### src/rtl/ysyx_201979054_reset_pkg.sv
// Shared types and constants for the reset generator: FSM states and
// bit positions inside the reset-cause register.
package ysyx_201979054_reset_pkg;

   typedef enum logic [1:0] {
      HOLD    = 2'd0,
      RELEASE = 2'd1,
      RUN     = 2'd2
   } rst_state_e;

   localparam int CAUSE_POR  = 0;
   localparam int CAUSE_BTN  = 1;
   localparam int CAUSE_SOFT = 2;
   localparam int CAUSE_WDT  = 3;

   localparam logic [3:0] CAUSE_POR_VAL = 4'(1) << CAUSE_POR;

endpackage

### src/rtl/ysyx_201979054_btn_filter.sv
// Reset-button front end: two-flop synchronizer, consecutive-high filter
// and an arm flag so a held button produces only one accept pulse.
module ysyx_201979054_btn_filter
   import ysyx_201979054_reset_pkg::*;
#(
   parameter int BTN_FILTER = 8
) (
   input  logic clk,
   input  logic arst,
   input  logic btn_rst_i,
   output logic accept_o
);

   localparam int FW = $clog2(BTN_FILTER + 1);
   localparam logic [FW-1:0] CNT_LAST = FW'(BTN_FILTER - 1);

   logic          sync1_q, sync2_q;
   logic          armed_q, armed_d;
   logic [FW-1:0] cnt_q, cnt_d;
   logic          accept;

   // The Nth consecutive high sample is itself the accepting sample.
   assign accept   = armed_q & sync2_q & (cnt_q == CNT_LAST);
   assign accept_o = accept;

   always_comb begin
      cnt_d   = cnt_q;
      armed_d = armed_q;
      if (!sync2_q) begin
         cnt_d   = '0;
         armed_d = 1'b1;
      end else if (accept) begin
         cnt_d   = '0;
         armed_d = 1'b0;
      end else if (armed_q) begin
         cnt_d = cnt_q + FW'(1);
      end else begin
         cnt_d = '0;
      end
   end

   always_ff @(posedge clk or posedge arst) begin
      if (arst) begin
         sync1_q <= 1'b0;
         sync2_q <= 1'b0;
         armed_q <= 1'b0;
         cnt_q   <= '0;
      end else begin
         sync1_q <= btn_rst_i;
         sync2_q <= sync1_q;
         armed_q <= armed_d;
         cnt_q   <= cnt_d;
      end
   end

endmodule

### src/rtl/ysyx_201979054_reset_gen.sv
// Source-side reset generator: stretches any reset trigger to a minimum
// width, then releases the stage resets one by one and records the cause.
module ysyx_201979054_reset_gen
   import ysyx_201979054_reset_pkg::*;
#(
   parameter int HOLD_CYCLES = 16,
   parameter int STAGE_GAP   = 4,
   parameter int N_STAGES    = 3,
   parameter int BTN_FILTER  = 8,
   parameter int WDT_WIDTH   = 16
) (
   input  logic                 clk,
   input  logic                 arst,
   input  logic                 btn_rst,
   input  logic                 soft_rst_req,
   input  logic                 wdt_en,
   input  logic                 wdt_kick,
   input  logic [WDT_WIDTH-1:0] wdt_limit,
   output logic [N_STAGES-1:0]  rst_out,
   output logic                 rst_done,
   output logic [3:0]           rst_cause
);

   localparam int HW = (HOLD_CYCLES > 1) ? $clog2(HOLD_CYCLES) : 1;
   localparam int GW = (STAGE_GAP > 1) ? $clog2(STAGE_GAP) : 1;
   localparam int IW = $clog2(N_STAGES + 1);

   localparam logic [HW-1:0] HOLD_LAST  = HW'(HOLD_CYCLES - 1);
   localparam logic [GW-1:0] GAP_LAST   = GW'(STAGE_GAP - 1);
   localparam logic [IW-1:0] STAGE_LAST = IW'(N_STAGES - 1);

   rst_state_e           state_q, state_d;
   logic [HW-1:0]        hold_cnt_q, hold_cnt_d;
   logic [GW-1:0]        gap_cnt_q, gap_cnt_d;
   logic [IW-1:0]        idx_q, idx_d;
   logic [N_STAGES-1:0]  rst_out_q, rst_out_d;
   logic                 rst_done_q, rst_done_d;
   logic [3:0]           cause_q, cause_d;
   logic [WDT_WIDTH-1:0] wdt_cnt_q, wdt_cnt_d;

   logic                 btn_accept;
   logic                 in_run;
   logic                 wdt_active;
   logic                 wdt_expire;
   logic                 trigger;
   logic                 hold_last;
   logic                 gap_last;
   logic                 last_stage;
   logic [3:0]           trig_cause;
   logic [N_STAGES-1:0]  stage_sel;

   ysyx_201979054_btn_filter #(
      .BTN_FILTER (BTN_FILTER)
   ) u_btn_filter (
      .clk       (clk),
      .arst      (arst),
      .btn_rst_i (btn_rst),
      .accept_o  (btn_accept)
   );

   // One-hot decode of the stage currently waiting to be released.
   generate
      for (genvar gi = 0; gi < N_STAGES; gi++) begin : g_stage_sel
         assign stage_sel[gi] = (idx_q == IW'(gi));
      end
   endgenerate

   assign in_run     = (state_q == RUN);
   assign wdt_active = in_run & wdt_en & (wdt_limit != '0);
   // The >= keeps a lowered limit from letting the counter run away.
   assign wdt_expire = wdt_active & (wdt_cnt_q >= wdt_limit) & ~wdt_kick;
   assign trigger    = btn_accept | (in_run & (soft_rst_req | wdt_expire));
   assign hold_last  = (hold_cnt_q == HOLD_LAST);
   assign gap_last   = (gap_cnt_q == GAP_LAST);
   assign last_stage = (idx_q == STAGE_LAST);

   always_comb begin
      trig_cause             = '0;
      trig_cause[CAUSE_BTN]  = btn_accept;
      trig_cause[CAUSE_SOFT] = in_run & soft_rst_req;
      trig_cause[CAUSE_WDT]  = wdt_expire;
   end

   // State register
   always_ff @(posedge clk or posedge arst) begin
      if (arst) begin
         state_q <= HOLD;
      end else begin
         state_q <= state_d;
      end
   end

   // Next-state logic
   always_comb begin
      state_d = state_q;
      if (trigger) begin
         state_d = HOLD;
      end else begin
         case (state_q)
            HOLD: begin
               if (hold_last) begin
                  state_d = (N_STAGES == 1) ? RUN : RELEASE;
               end
            end
            RELEASE: begin
               if (gap_last && last_stage) begin
                  state_d = RUN;
               end
            end
            RUN:     state_d = RUN;
            default: state_d = HOLD;
         endcase
      end
   end

   // Output / datapath next values
   always_comb begin
      hold_cnt_d = hold_cnt_q;
      gap_cnt_d  = gap_cnt_q;
      idx_d      = idx_q;
      rst_out_d  = rst_out_q;
      rst_done_d = rst_done_q;
      cause_d    = cause_q;
      if (trigger) begin
         hold_cnt_d = '0;
         gap_cnt_d  = '0;
         idx_d      = IW'(1);
         rst_out_d  = '1;
         rst_done_d = 1'b0;
         cause_d    = trig_cause;
      end else begin
         case (state_q)
            HOLD: begin
               if (hold_last) begin
                  rst_out_d[0] = 1'b0;
                  gap_cnt_d    = '0;
                  idx_d        = IW'(1);
                  if (N_STAGES == 1) begin
                     rst_done_d = 1'b1;
                  end
               end else begin
                  hold_cnt_d = hold_cnt_q + HW'(1);
               end
            end
            RELEASE: begin
               if (gap_last) begin
                  rst_out_d = rst_out_q & ~stage_sel;
                  gap_cnt_d = '0;
                  idx_d     = idx_q + IW'(1);
                  if (last_stage) begin
                     rst_done_d = 1'b1;
                  end
               end else begin
                  gap_cnt_d = gap_cnt_q + GW'(1);
               end
            end
            default: ;
         endcase
      end

      // Expiry also zeroes the counter; the reset it causes keeps it there.
      if (!wdt_active || wdt_kick || wdt_expire) begin
         wdt_cnt_d = '0;
      end else begin
         wdt_cnt_d = wdt_cnt_q + WDT_WIDTH'(1);
      end
   end

   always_ff @(posedge clk or posedge arst) begin
      if (arst) begin
         hold_cnt_q <= '0;
         gap_cnt_q  <= '0;
         idx_q      <= IW'(1);
         rst_out_q  <= '1;
         rst_done_q <= 1'b0;
         cause_q    <= CAUSE_POR_VAL;
         wdt_cnt_q  <= '0;
      end else begin
         hold_cnt_q <= hold_cnt_d;
         gap_cnt_q  <= gap_cnt_d;
         idx_q      <= idx_d;
         rst_out_q  <= rst_out_d;
         rst_done_q <= rst_done_d;
         cause_q    <= cause_d;
         wdt_cnt_q  <= wdt_cnt_d;
      end
   end

   assign rst_out   = rst_out_q;
   assign rst_done  = rst_done_q;
   assign rst_cause = cause_q;

endmodule

### config.mk
export PLATFORM = asap7
export DESIGN_NAME = ysyx_201979054_reset_gen
export DESIGN_NICKNAME = d
export VERILOG_FILES = /design/src/rtl/ysyx_201979054_reset_pkg.sv /design/src/rtl/ysyx_201979054_btn_filter.sv /design/src/rtl/ysyx_201979054_reset_gen.sv
export SDC_FILE = /design/constraint.sdc
export NUM_CORES = 1
export LEC_CHECK = 0
export BUFFER_PORTS_ARGS = -buffer_cell BUFx2_ASAP7_75t_R
export CAP_MARGIN = 20
export CORE_ASPECT_RATIO = 0.75
export CORE_MARGIN = 1.2
export CORE_UTILIZATION = 59
export CORNER = WC
export CTS_CLUSTER_DIAMETER = 5
export DETAILED_ROUTE_END_ITERATION = 16
export PLACE_DENSITY_LB_ADDON = 0.12
export REMOVE_ABC_BUFFERS = 1
export SYNTH_ARGS = -nofsm -noshare
export SYNTH_HDL_FRONTEND = slang
export SYNTH_SLANG_ARGS = --single-unit
export TNS_END_PERCENT = 10
### constraint.sdc
# times in ps, capacitances in fF
create_clock -name clk -period 1221 [get_ports clk]
set_input_delay 122.1 -clock clk [delete_from_list [all_inputs] [get_ports clk]]
set_output_delay 122.1 -clock clk [all_outputs]
set_load 2 [all_outputs]
==> impl_metrics.csv, run 1 <==
group,metric,value,unit
clock_network,numCtsBuffers,5,
power,powerDensity,2130,nW/um2
power,p_int,54.3,uW
finish,nets,322,
yosys,synth_seq_cells,41,
floorplan,die-area,99.5,um2
global_route,grt_pass1_wl,966,um
timing,hold_ws,29.5,ps
timing,hold_viol_final,0,
timing,drv_slew,0,
clock_network,cts_resized,0,
worst_setup_path,cp_data_arrival_time,663,ps
clock_network,cts_root_buf,"BUFx2",
finish,post-route-util,0.733,
timing,fmax,1660,MHz
clock_network,cts_buffer_depth,2,
placement,place_ws,628,ps
global_route,grt_max_degree,29,
clock_network,cts.sinks,41,
timing,setup_violations,0,
worst_setup_path,cp_data_required_time,1282,ps
drt,wirelength,582,um
finish,n_antenna_cell,0,
global_route,grt_overflow,0,
drt,drc_errors,0,
finish,final_cell_mix,"DFFASRHQNx1, TIEHIx1, BUFx2, INVx1, AND2x2",
timing,fin_tns_setup,0,ps
placement,dpl.hpwl,466,um
power,vdd_ir_drop_max,0.00143,V
clock_network,cts_htree_levels,2,
clock_network,clock_latency,81,ps
finish,fin_cells,347,
yosys,postSynthCellCount,228,
global_route,track_usage,0.0749,
worst_setup_path,cp_max_fo,6,
power,leakage,0.385,uW
power,power_frac_comb,0.371,
yosys,yosysWarnings,1,
placement,gp_congestion,0.587,
floorplan,ioPinCount,30,
finish,syn_to_final_growth,16.7,%
timing,worst-slew-pin-transition,197,ps
power,swShare,0.349,
clock_network,cts_setup_buffers,0,
job,max-cap-violations,0,
drt,drtIter0Drc,52,
placement,dpl.cell_count,339,
floorplan,start_util,0.628,
floorplan,die_y,8.95,um
timing,fin_ws,619,ps
timing,fin_crit_sh,0.493,
clock_network,tritoncts,"built",
floorplan,die_w,11.1,um
drt,vias_per_cell,6.68,
clock_network,cts_hold_buf,0,
timing,period_minus_slack,602,ps
placement,port-buffer-count,29,
clock_network,clk_pin_slew,60,ps
yosys,synth.distinct_cells,29,
worst_setup_path,critPathLaunchType,"flop",
worst_setup_path,critPathKind,"flop to flop",
drt,m3WireLength,257,um
timing,slew_headroom,0.384,
power,power_switching,29.2,uW
timing,rsz0062_at_grt,"no",
min_path,hp-class,"input port to flop",
drt,ant_nets,0,
drt,firstDrtPassIters,4,
drt,wl_per_cell,1.68,um
worst_setup_path,crit_path_end_kind,"flop",
finish,fillers,285,
power,p_clk_frac,0.199,
power,p_seq_frac,0.431,
yosys,avgSynthCellArea,0.148,um2
yosys,ys_seq_area_frac,0.461,
drt,wl_m2,238,um
global_route,grt_pass1_vias,2070,
yosys,syn-cell-area,33.7,um2
drt,vias,2319,
timing,skew,9.64,ps
finish,drive_gt1_frac,0.369,
floorplan,core_area,53.7,um2
drt,wl_m4,68,um
status,status,"finished, final reports clean",
floorplan,rows,23,
power groups by stage:
stage / Combinational, uW / Sequential (uW) / Clock, uW
2_1_floorplan: 25.6 / 36.1 / 0
3_3_place_gp: 30.8 / 36.8 / 0
3_5_place_dp: 31.1 / 36.8 / 0
4_1_cts: 31.1 / 36.1 / 16.8
5_1_grt: 32.9 / 36.6 / 17.8
6_report: 31.1 / 36.1 / 16.7
metrics by stage:
step                total power (uW)  area, um2
floorplan                       61.7       35.1
global placement                67.6       38.6
detailed placement              68.0       38.6
CTS                             84.1       39.3
global route                    87.3       39.3
finish                          83.9       39.3
layout make-up:
| class | instances | area, um2 | share of cell area |
|---|---|---|---|
| Sequential cell | 41 | 15.5 | 0.395 |
| Multi-Input combinational cell | 158 | 16.7 | 0.425 |
| Inverter | 23 | 1.02 | 0.0259 |
| Clock inverter | 2 | 0.146 | 0.00371 |
| Tie cell | 41 | 1.79 | 0.0456 |
| Timing Repair Buffer | 30 | 2.19 | 0.0556 |
| Tap cell | 46 | 1.34 | 0.0341 |
| Clock buffer | 6 | 0.569 | 0.0145 |
cell usage after synthesis:
cell type / instances / area share
NAND2x1: 12 / 0.031
OR4x2: 1 / 0.0035
MAJx2: 4 / 0.016
DFFASRHQNx1: 41 / 0.46
AO33x2: 1 / 0.0043
AND3x1: 19 / 0.049
AO21x1: 8 / 0.021
OAI21x1: 8 / 0.028
XNOR2x2: 11 / 0.052
AO211x2: 1 / 0.0069
BUFx2: 5 / 0.011
OR5x2: 2 / 0.0078
AND2x2: 21 / 0.055
AOI22x1: 1 / 0.0043
OA211x2: 3 / 0.010
OR5x1: 7 / 0.024
AND2x4: 1 / 0.0043
OA22x2: 4 / 0.017
AO32x1: 2 / 0.0069
TIEHIx1: 1 / 0.0013
OR3x1: 6 / 0.016
AND4x1: 6 / 0.018
OA21x2: 5 / 0.015
OR4x1: 7 / 0.021
OR2x2: 11 / 0.029
XOR2x2: 5 / 0.024
INVx1: 23 / 0.030
NOR2x1: 10 / 0.026
OR2x4: 2 / 0.0069
worst max-delay path: stages, from the launching register on:
cell and delay (ps):
DFFASRHQNx1 132, OR5x2 107, OR5x2 104, OR4x2 87
OR3x1 64, XOR2x2 59, AND2x4 27
final timing paths:
path,depth (start not counted),end,start,slack [ps]
worst max-delay path,6,wdt_cnt_q[14],wdt_cnt_q[1],619
worst min-delay path,1,u_btn_filter.sync1_q,btn_rst,29
worst max register to register,6,wdt_cnt_q[14],wdt_cnt_q[1],619
worst min register to register,1,u_btn_filter.sync2_q,u_btn_filter.sync1_q,67
max in group asynchronous,3,rst_out[0],arst,956
min in group asynchronous,2,u_btn_filter.sync1_q,arst,47
state kept, by name, summed over array words and instances, names as in the netlist:
name	count
gap_cnt_q	2
hold_cnt_q	4
idx_q	2
rst_cause	4
rst_done	1
rst_out	3
state_q	2
u_btn_filter.armed_q	1
u_btn_filter.cnt_q	4
u_btn_filter.sync1_q	1
u_btn_filter.sync2_q	1
wdt_cnt_q	16
per-layer routing:
| layer | global-route usage | up-vias | part of all wire |
|---|---|---|---|
| M1 | - | 890 | - |
| M2 | 0.189 | 1252 | 0.41 |
| M3 | 0.131 | 152 | 0.44 |
| M4 | 0.0303 | 25 | 0.12 |
| M5 | 0.0199 | 0 | 0.029 |
| M6 | 0 | 0 | 0 |
| M7 | 0 | - | 0 |
logic make-up after synthesis:
family | count (synthesis) | synth area share
AOI/OAI and AO/OA | 33 | 0.114
xor gates and xnor gates | 16 | 0.0762
adders and majority gates | 4 | 0.0156
buffers and inverters | 28 | 0.0407
DFF | 41 | 0.461
other | 1 | 0.00130
and+or+nand+nor | 105 | 0.291
No activity file was read; power rests on OpenSTA's default activity.
==> run 2, diff against run 1 <==
CORE_UTILIZATION = 58   (was 59)
clock period = 580 ps   (was 1221 ps; I/O delays follow)
==> impl_metrics.csv, run 2 (synthesized netlist as in run 1, its figures left out) <==
group,metric,value,unit
timing,fmax,1780,MHz
finish,n_antenna_cell,0,
clock_network,cts_htree_levels,2,
worst_setup_path,crit_path_end_kind,"flop",
timing,slew_headroom,0.392,
drt,wirelength,554,um
clock_network,clk_pin_slew,59,ps
finish,fin_cells,357,
timing,skew,8.17,ps
global_route,grt_max_degree,28,
power,leakage,0.398,uW
placement,port-buffer-count,29,
drt,firstDrtPassIters,3,
worst_setup_path,critPathKind,"flop to flop",
drt,wl_per_cell,1.55,um
worst_setup_path,cp_max_fo,5,
finish,final_cell_mix,"BUFx2, DFFASRHQNx1, TIEHIx1, INVx1, AND2x2",
clock_network,cts_root_buf,"BUFx2",
placement,gp_congestion,0.570,
finish,drive_gt1_frac,0.389,
clock_network,clock_latency,81,ps
drt,drtIter0Drc,73,
finish,final_area,40.1,um2
global_route,grt_pass1_vias,2171,
global_route,grt_pass1_wl,939,um
floorplan,ioPinCount,30,
floorplan,die-area,101,um2
clock_network,cts.sinks,41,
drt,m3WireLength,245,um
finish,largest_register_ffs,16,
timing,fin_tns_setup,0,ps
timing,setup_violations,0,
finish,syn_to_final_growth,18.9,%
clock_network,tritoncts,"built",
min_path,hp-class,"input port to async pin",
timing,drv_slew,0,
drt,vias,2347,
placement,dpl.cell_count,347,
drt,ant_nets,0,
floorplan,start_util,0.620,
placement,dpl.hpwl,442,um
clock_network,cts_setup_buffers,0,
timing,fin_crit_sh,0.969,
floorplan,core_area,54.3,um2
clock_network,cts_buffer_depth,2,
clock_network,numCtsBuffers,5,
finish,top_register,"wdt_cnt_q",
job,max-cap-violations,0,
placement,place_area,39.2,um2
worst_setup_path,cp_data_arrival_time,617,ps
finish,nets,332,
floorplan,die_y,9.00,um
finish,layout_commonest_cell,"BUFx2",
status,status,"finished, final reports clean",
timing,worst-slew-pin-transition,195,ps
floorplan,die_w,11.2,um
drt,wl_m4,57,um
timing,hold_viol_final,0,
floorplan,rows,23,
global_route,grt_overflow,0,
power,vdd_ir_drop_max,0.00300,V
drt,wl_m2,231,um
power,powerDensity,4380,nW/um2
worst_setup_path,cp_data_required_time,635,ps
timing,rsz0062_at_grt,"no",
timing,period_minus_slack,562,ps
drt,drc_errors,0,
drt,vias_per_cell,6.57,
global_route,track_usage,0.0713,
worst_setup_path,critPathLaunchType,"flop",
-- run 2: changes by cell type in the layout (fill, tap and decap cells not counted), sizes merged --
| cell | change |
|---|---|
| BUF | +10 |
-- run 2: metal layers --
layer  part of all wire  vias up  track usage
M4                 0.10       21       0.0265
M6                    0        0            0
M2                 0.42     1290        0.176
M1                    -      910            -
M7                    0        -            0
M3                 0.44      126        0.128
M5                0.034        0       0.0210
-- run 2: report_power, final --
part	internal (uW)	leakage [uW]	switching [uW]
Combinational	35.2	0.300	29.6
Sequential	65.4	0.0874	10.5
Clock	12.8	0.0105	21.5
Total	113	0.398	61.5
-- run 2: worst paths after layout --
kind	start	end	slack, ps	depth (start not counted)
max	wdt_cnt_q[1]	wdt_cnt_q[14]	18	6
min	arst	u_btn_filter.sync1_q	12	2
max reg2reg	wdt_cnt_q[1]	wdt_cnt_q[14]	18	6
min reg2reg	u_btn_filter.sync1_q	u_btn_filter.sync2_q	68	1
max in group asynchronous	arst	wdt_cnt_q[4]	413	3
min in group clk	btn_rst	u_btn_filter.sync1_q	19	3
-- run 2: critical path: stages, from the launching register on --
cell	delay (ps)
DFFASRHQNx1	104
OR5x2	96
OR5x2	103
OR4x2	87
OR3x1	62
XOR2x2	58
AND2x4	27
-- run 2: through the flow --
step | utilization | total power [uW] | hold WS [ps] | setup WS, ps
after detailed placement | 0.722 | 142 | 64.9 | 27.2
after CTS | 0.737 | 176 | 11.1 | 19.6
after floorplan | - | 130 | 39.1 | 5.65
final | 0.737 | 175 | 12.5 | 18.2
after global placement | 0.722 | 142 | 64.8 | 33.9
after global routing | 0.737 | 183 | 10.6 | 11.2
-- run 2: area by class of cell --
cell class | instances | area (um2)
multi-input cells | 158 | 16.7
well taps | 46 | 1.34
tie cells | 41 | 1.79
flip-flops and latches | 41 | 15.5
fillers | 297 | 14.3
clock inverters | 2 | 0.160
inverters | 23 | 1.02
repair buffers | 40 | 2.92
clock buffers | 6 | 0.539
-- run 2: timing repair --
item	4_1_cts	5_1_grt
endpoints found under the hold margin	1	0
hold buffers	2	0
resized for setup	0	0
==> run 3, diff against run 2 <==
ABC_AREA = 1   (was default)
CORE_UTILIZATION = 54   (was 58)
SETUP_SLACK_MARGIN = 10.0   (was default)
clock period = 460 ps   (was 580 ps; I/O delays follow)
==> impl_metrics.csv, run 3 <==
group,metric,value,unit
worst_setup_path,crit_path_end_kind,"flop",
global_route,grt_pass1_wl,1150,um
clock_network,cts_buffer_depth,2,
global_route,grt_max_degree,26,
worst_setup_path,crit_top_cell,"AOI21x1",
finish,top_register,"wdt_cnt_q",
timing,period_minus_slack,471,ps
placement,dpl.hpwl,570,um
power,leakage,0.502,uW
finish,fin_cells,480,
timing,fin_tns_setup,-33.1,ps
worst_setup_path,cp_max_fo,5,
clock_network,tritoncts,"built",
drt,vias,2815,
floorplan,core_area,72.4,um2
finish,n_antenna_cell,0,
worst_setup_path,worstRegToRegCells,10,
timing,skew,10.3,ps
worst_setup_path,crit_path_max_incr_delay,127,ps
drt,wl_per_cell,1.44,um
finish,final_area,49.5,um2
timing,fmax,2120,MHz
clock_network,clk_pin_slew,60,ps
global_route,grt_use_m3,0.130,
global_route,grt_pass1_vias,2607,
worst_setup_path,r2r-start,"wdt_cnt_q[5]",
yosys,async_flop_share,1.00,
floorplan,die-area,123,um2
worst_setup_path,critPathKind,"flop to flop",
clock_network,clock_latency,83,ps
finish,syn_to_final_growth,22.3,%
yosys,synth_top_cell_by_area,"DFFASRHQNx1",
floorplan,rows,27,
global_route,grt_overflow,0,
clock_network,numCtsBuffers,5,
floorplan,ioPinCount,30,
finish,final_cell_mix,"BUFx2, INVx1, NOR2x1, DFFASRHQNx1, TIEHIx1",
min_path,hp-class,"input port to async pin",
drt,wirelength,689,um
power,vdd_ir_drop_max,0.00203,V
placement,place_ws,-4.57,ps
yosys,synth_seq_cells,41,
timing,rsz0062_at_grt,"yes",
finish,drive_gt1_frac,0.298,
yosys,synth_area_leaders,"DFFASRHQNx1, NOR2x1, NAND2x1, OAI21x1, INVx1",
worst_setup_path,cp_data_required_time,516,ps
placement,gp_congestion,0.545,
drt,drc_errors,0,
timing,drv_slew,0,
finish,largest_register_ffs,16,
worst_setup_path,cp_data_arrival_time,527,ps
yosys,yosysWarnings,1,
drt,drtIter0Drc,55,
floorplan,die_w,12.4,um
drt,firstDrtPassIters,3,
placement,port-buffer-count,29,
global_route,use_m4,0.0226,
worst_setup_path,crit_slowest_cell,"DFFASRHQNx1",
drt,ant_nets,0,
worst_setup_path,crit_path_start,"wdt_cnt_q[5]",
global_route,grt_use_m2,0.182,
yosys,synth-main-ff-cell,"DFFASRHQNx1",
job,max-cap-violations,0,
yosys,synth_top_area_share,0.384,
timing,worst-slew-pin-transition,141,ps
yosys,synth_most_common_cell,"INVx1",
global_route,track_usage,0.0723,
finish,nets,447,
global_route,grt_busiest_layer,"M2",
yosys,avgSynthCellArea,0.130,um2
timing,fin_ws,-11.1,ps
clock_network,cts_htree_levels,2,
power,powerDensity,5210,nW/um2
clock_network,cts.sinks,41,
timing,hold_viol_final,0,
floorplan,start_util,0.559,
power,power,258,uW
finish,layout_commonest_cell,"BUFx2",
yosys,synth.distinct_cells,29,
placement,place_area,48.1,um2
worst_setup_path,critPathLaunchType,"flop",
status,status,"finished with violations",
timing,setup_violations,4,
yosys,postSynthCellCount,311,
clock_network,cts_root_buf,"BUFx2",
timing,fin_crit_sh,1.02,
placement,dpl.cell_count,464,
worst_setup_path,path_cells,"XOR2x2 > NAND2x1 > NOR2x1 > AOI21x1 > OAI21x1 > AOI21x1 > BUFx6f > AOI21x1 > NAND3x1 > NAND2x1",
yosys,ys_seq_area_frac,0.384,
yosys,synth_common_cells,"INVx1, NOR2x1, DFFASRHQNx1",
timing,slew_headroom,0.561,
drt,vias_per_cell,5.86,
floorplan,die_y,9.90,um
yosys,syn-cell-area,40.5,um2
status,violations,"negative setup slack",
## run 3: changes by cell type after synthesis, moves of 7 or more
| cell | before | now |
|---|---|---|
| AND2x2 | 21 | 9 |
| NAND2x1 | 12 | 40 |
| OR5x1 | 7 | 0 |
| OAI21x1 | 8 | 22 |
| XOR2x2 | 5 | 12 |
| INVx1 | 23 | 52 |
| NOR2x1 | 10 | 43 |
| AOI21x1 | 0 | 15 |
## run 3: final timing paths
check	slack (ps)	end
setup / recovery	-11	idx_q[1]
hold reg to reg	69	u_btn_filter.sync2_q
min in group clk	19	rst_cause[2]
max in group asynchronous	308	wdt_cnt_q[14]
setup reg to reg	-11	idx_q[1]
hold / removal	9	wdt_cnt_q[8]
## run 3: layer usage
metal / up-vias / wire length (um)
M1: 1152 / -
M2: 1504 / 294
M3: 135 / 310
M4: 24 / 58
M5: 0 / 26
M6: 0 / 0
M7: - / 0
## run 3: timing repair
| item | CTS | global route |
|---|---|---|
| setup buffers | 2 | 1 |
| endpoints found under the setup margin | 23 | 25 |
| resized for setup | 2 | 1 |
| pin swaps | 9 | 5 |
| hold buffers | 4 | 1 |
| hold endpoints to repair | 13 | 1 |
## run 3: cells by family (layout without fill, tap and decap cells)
| family | count (synthesis) | count (layout) | share of synthesized area |
|---|---|---|---|
| AND/OR/NAND/NOR | 136 | 136 | 0.319 |
| flip-flops | 41 | 41 | 0.384 |
| XOR/XNOR | 18 | 18 | 0.0717 |
| other | 1 | 41 | 0.00108 |
| AO/OA/AOI/OAI | 54 | 54 | 0.148 |
| buffers and inverters | 61 | 136 | 0.0756 |
## run 3: through the flow
step,util,hold WS [ps]
finish,0.683,9.43
global route,0.683,7.99
CTS,0.681,5.35
detailed placement,0.664,53.0
global placement,0.664,53.5
floorplan,-,27.1
## run 3: area by class of cell
cell class / instances / area, um2
clock inverter: 1 / 0.0729
inverter: 55 / 2.46
sequential: 41 / 15.5
tap: 54 / 1.57
tie: 41 / 1.79
clock buffer: 7 / 0.612
multi-input combinational: 208 / 21.9
fill: 393 / 22.9
timing repair buffer: 73 / 5.55
## run 3: critical path: cells and delay by family (launching register included)
| kind | cells | cell delay (ps) |
|---|---|---|
| xor gates and xnor gates | 1 | 63 |
| buffers and inverters | 1 | 36 |
| AOI/OAI and AO/OA | 4 | 132 |
| and+or+nand+nor | 4 | 85 |
| DFF | 1 | 127 |
## run 3: where the power goes
| group | total (uW) | leakage, uW | switching, uW | internal (uW) |
|---|---|---|---|---|
| combinational | 119 | 0.405 | 65.8 | 52.5 |
| clock | 43.5 | 0.0100 | 26.7 | 16.8 |
| sequential | 95.6 | 0.0868 | 11.1 | 84.3 |
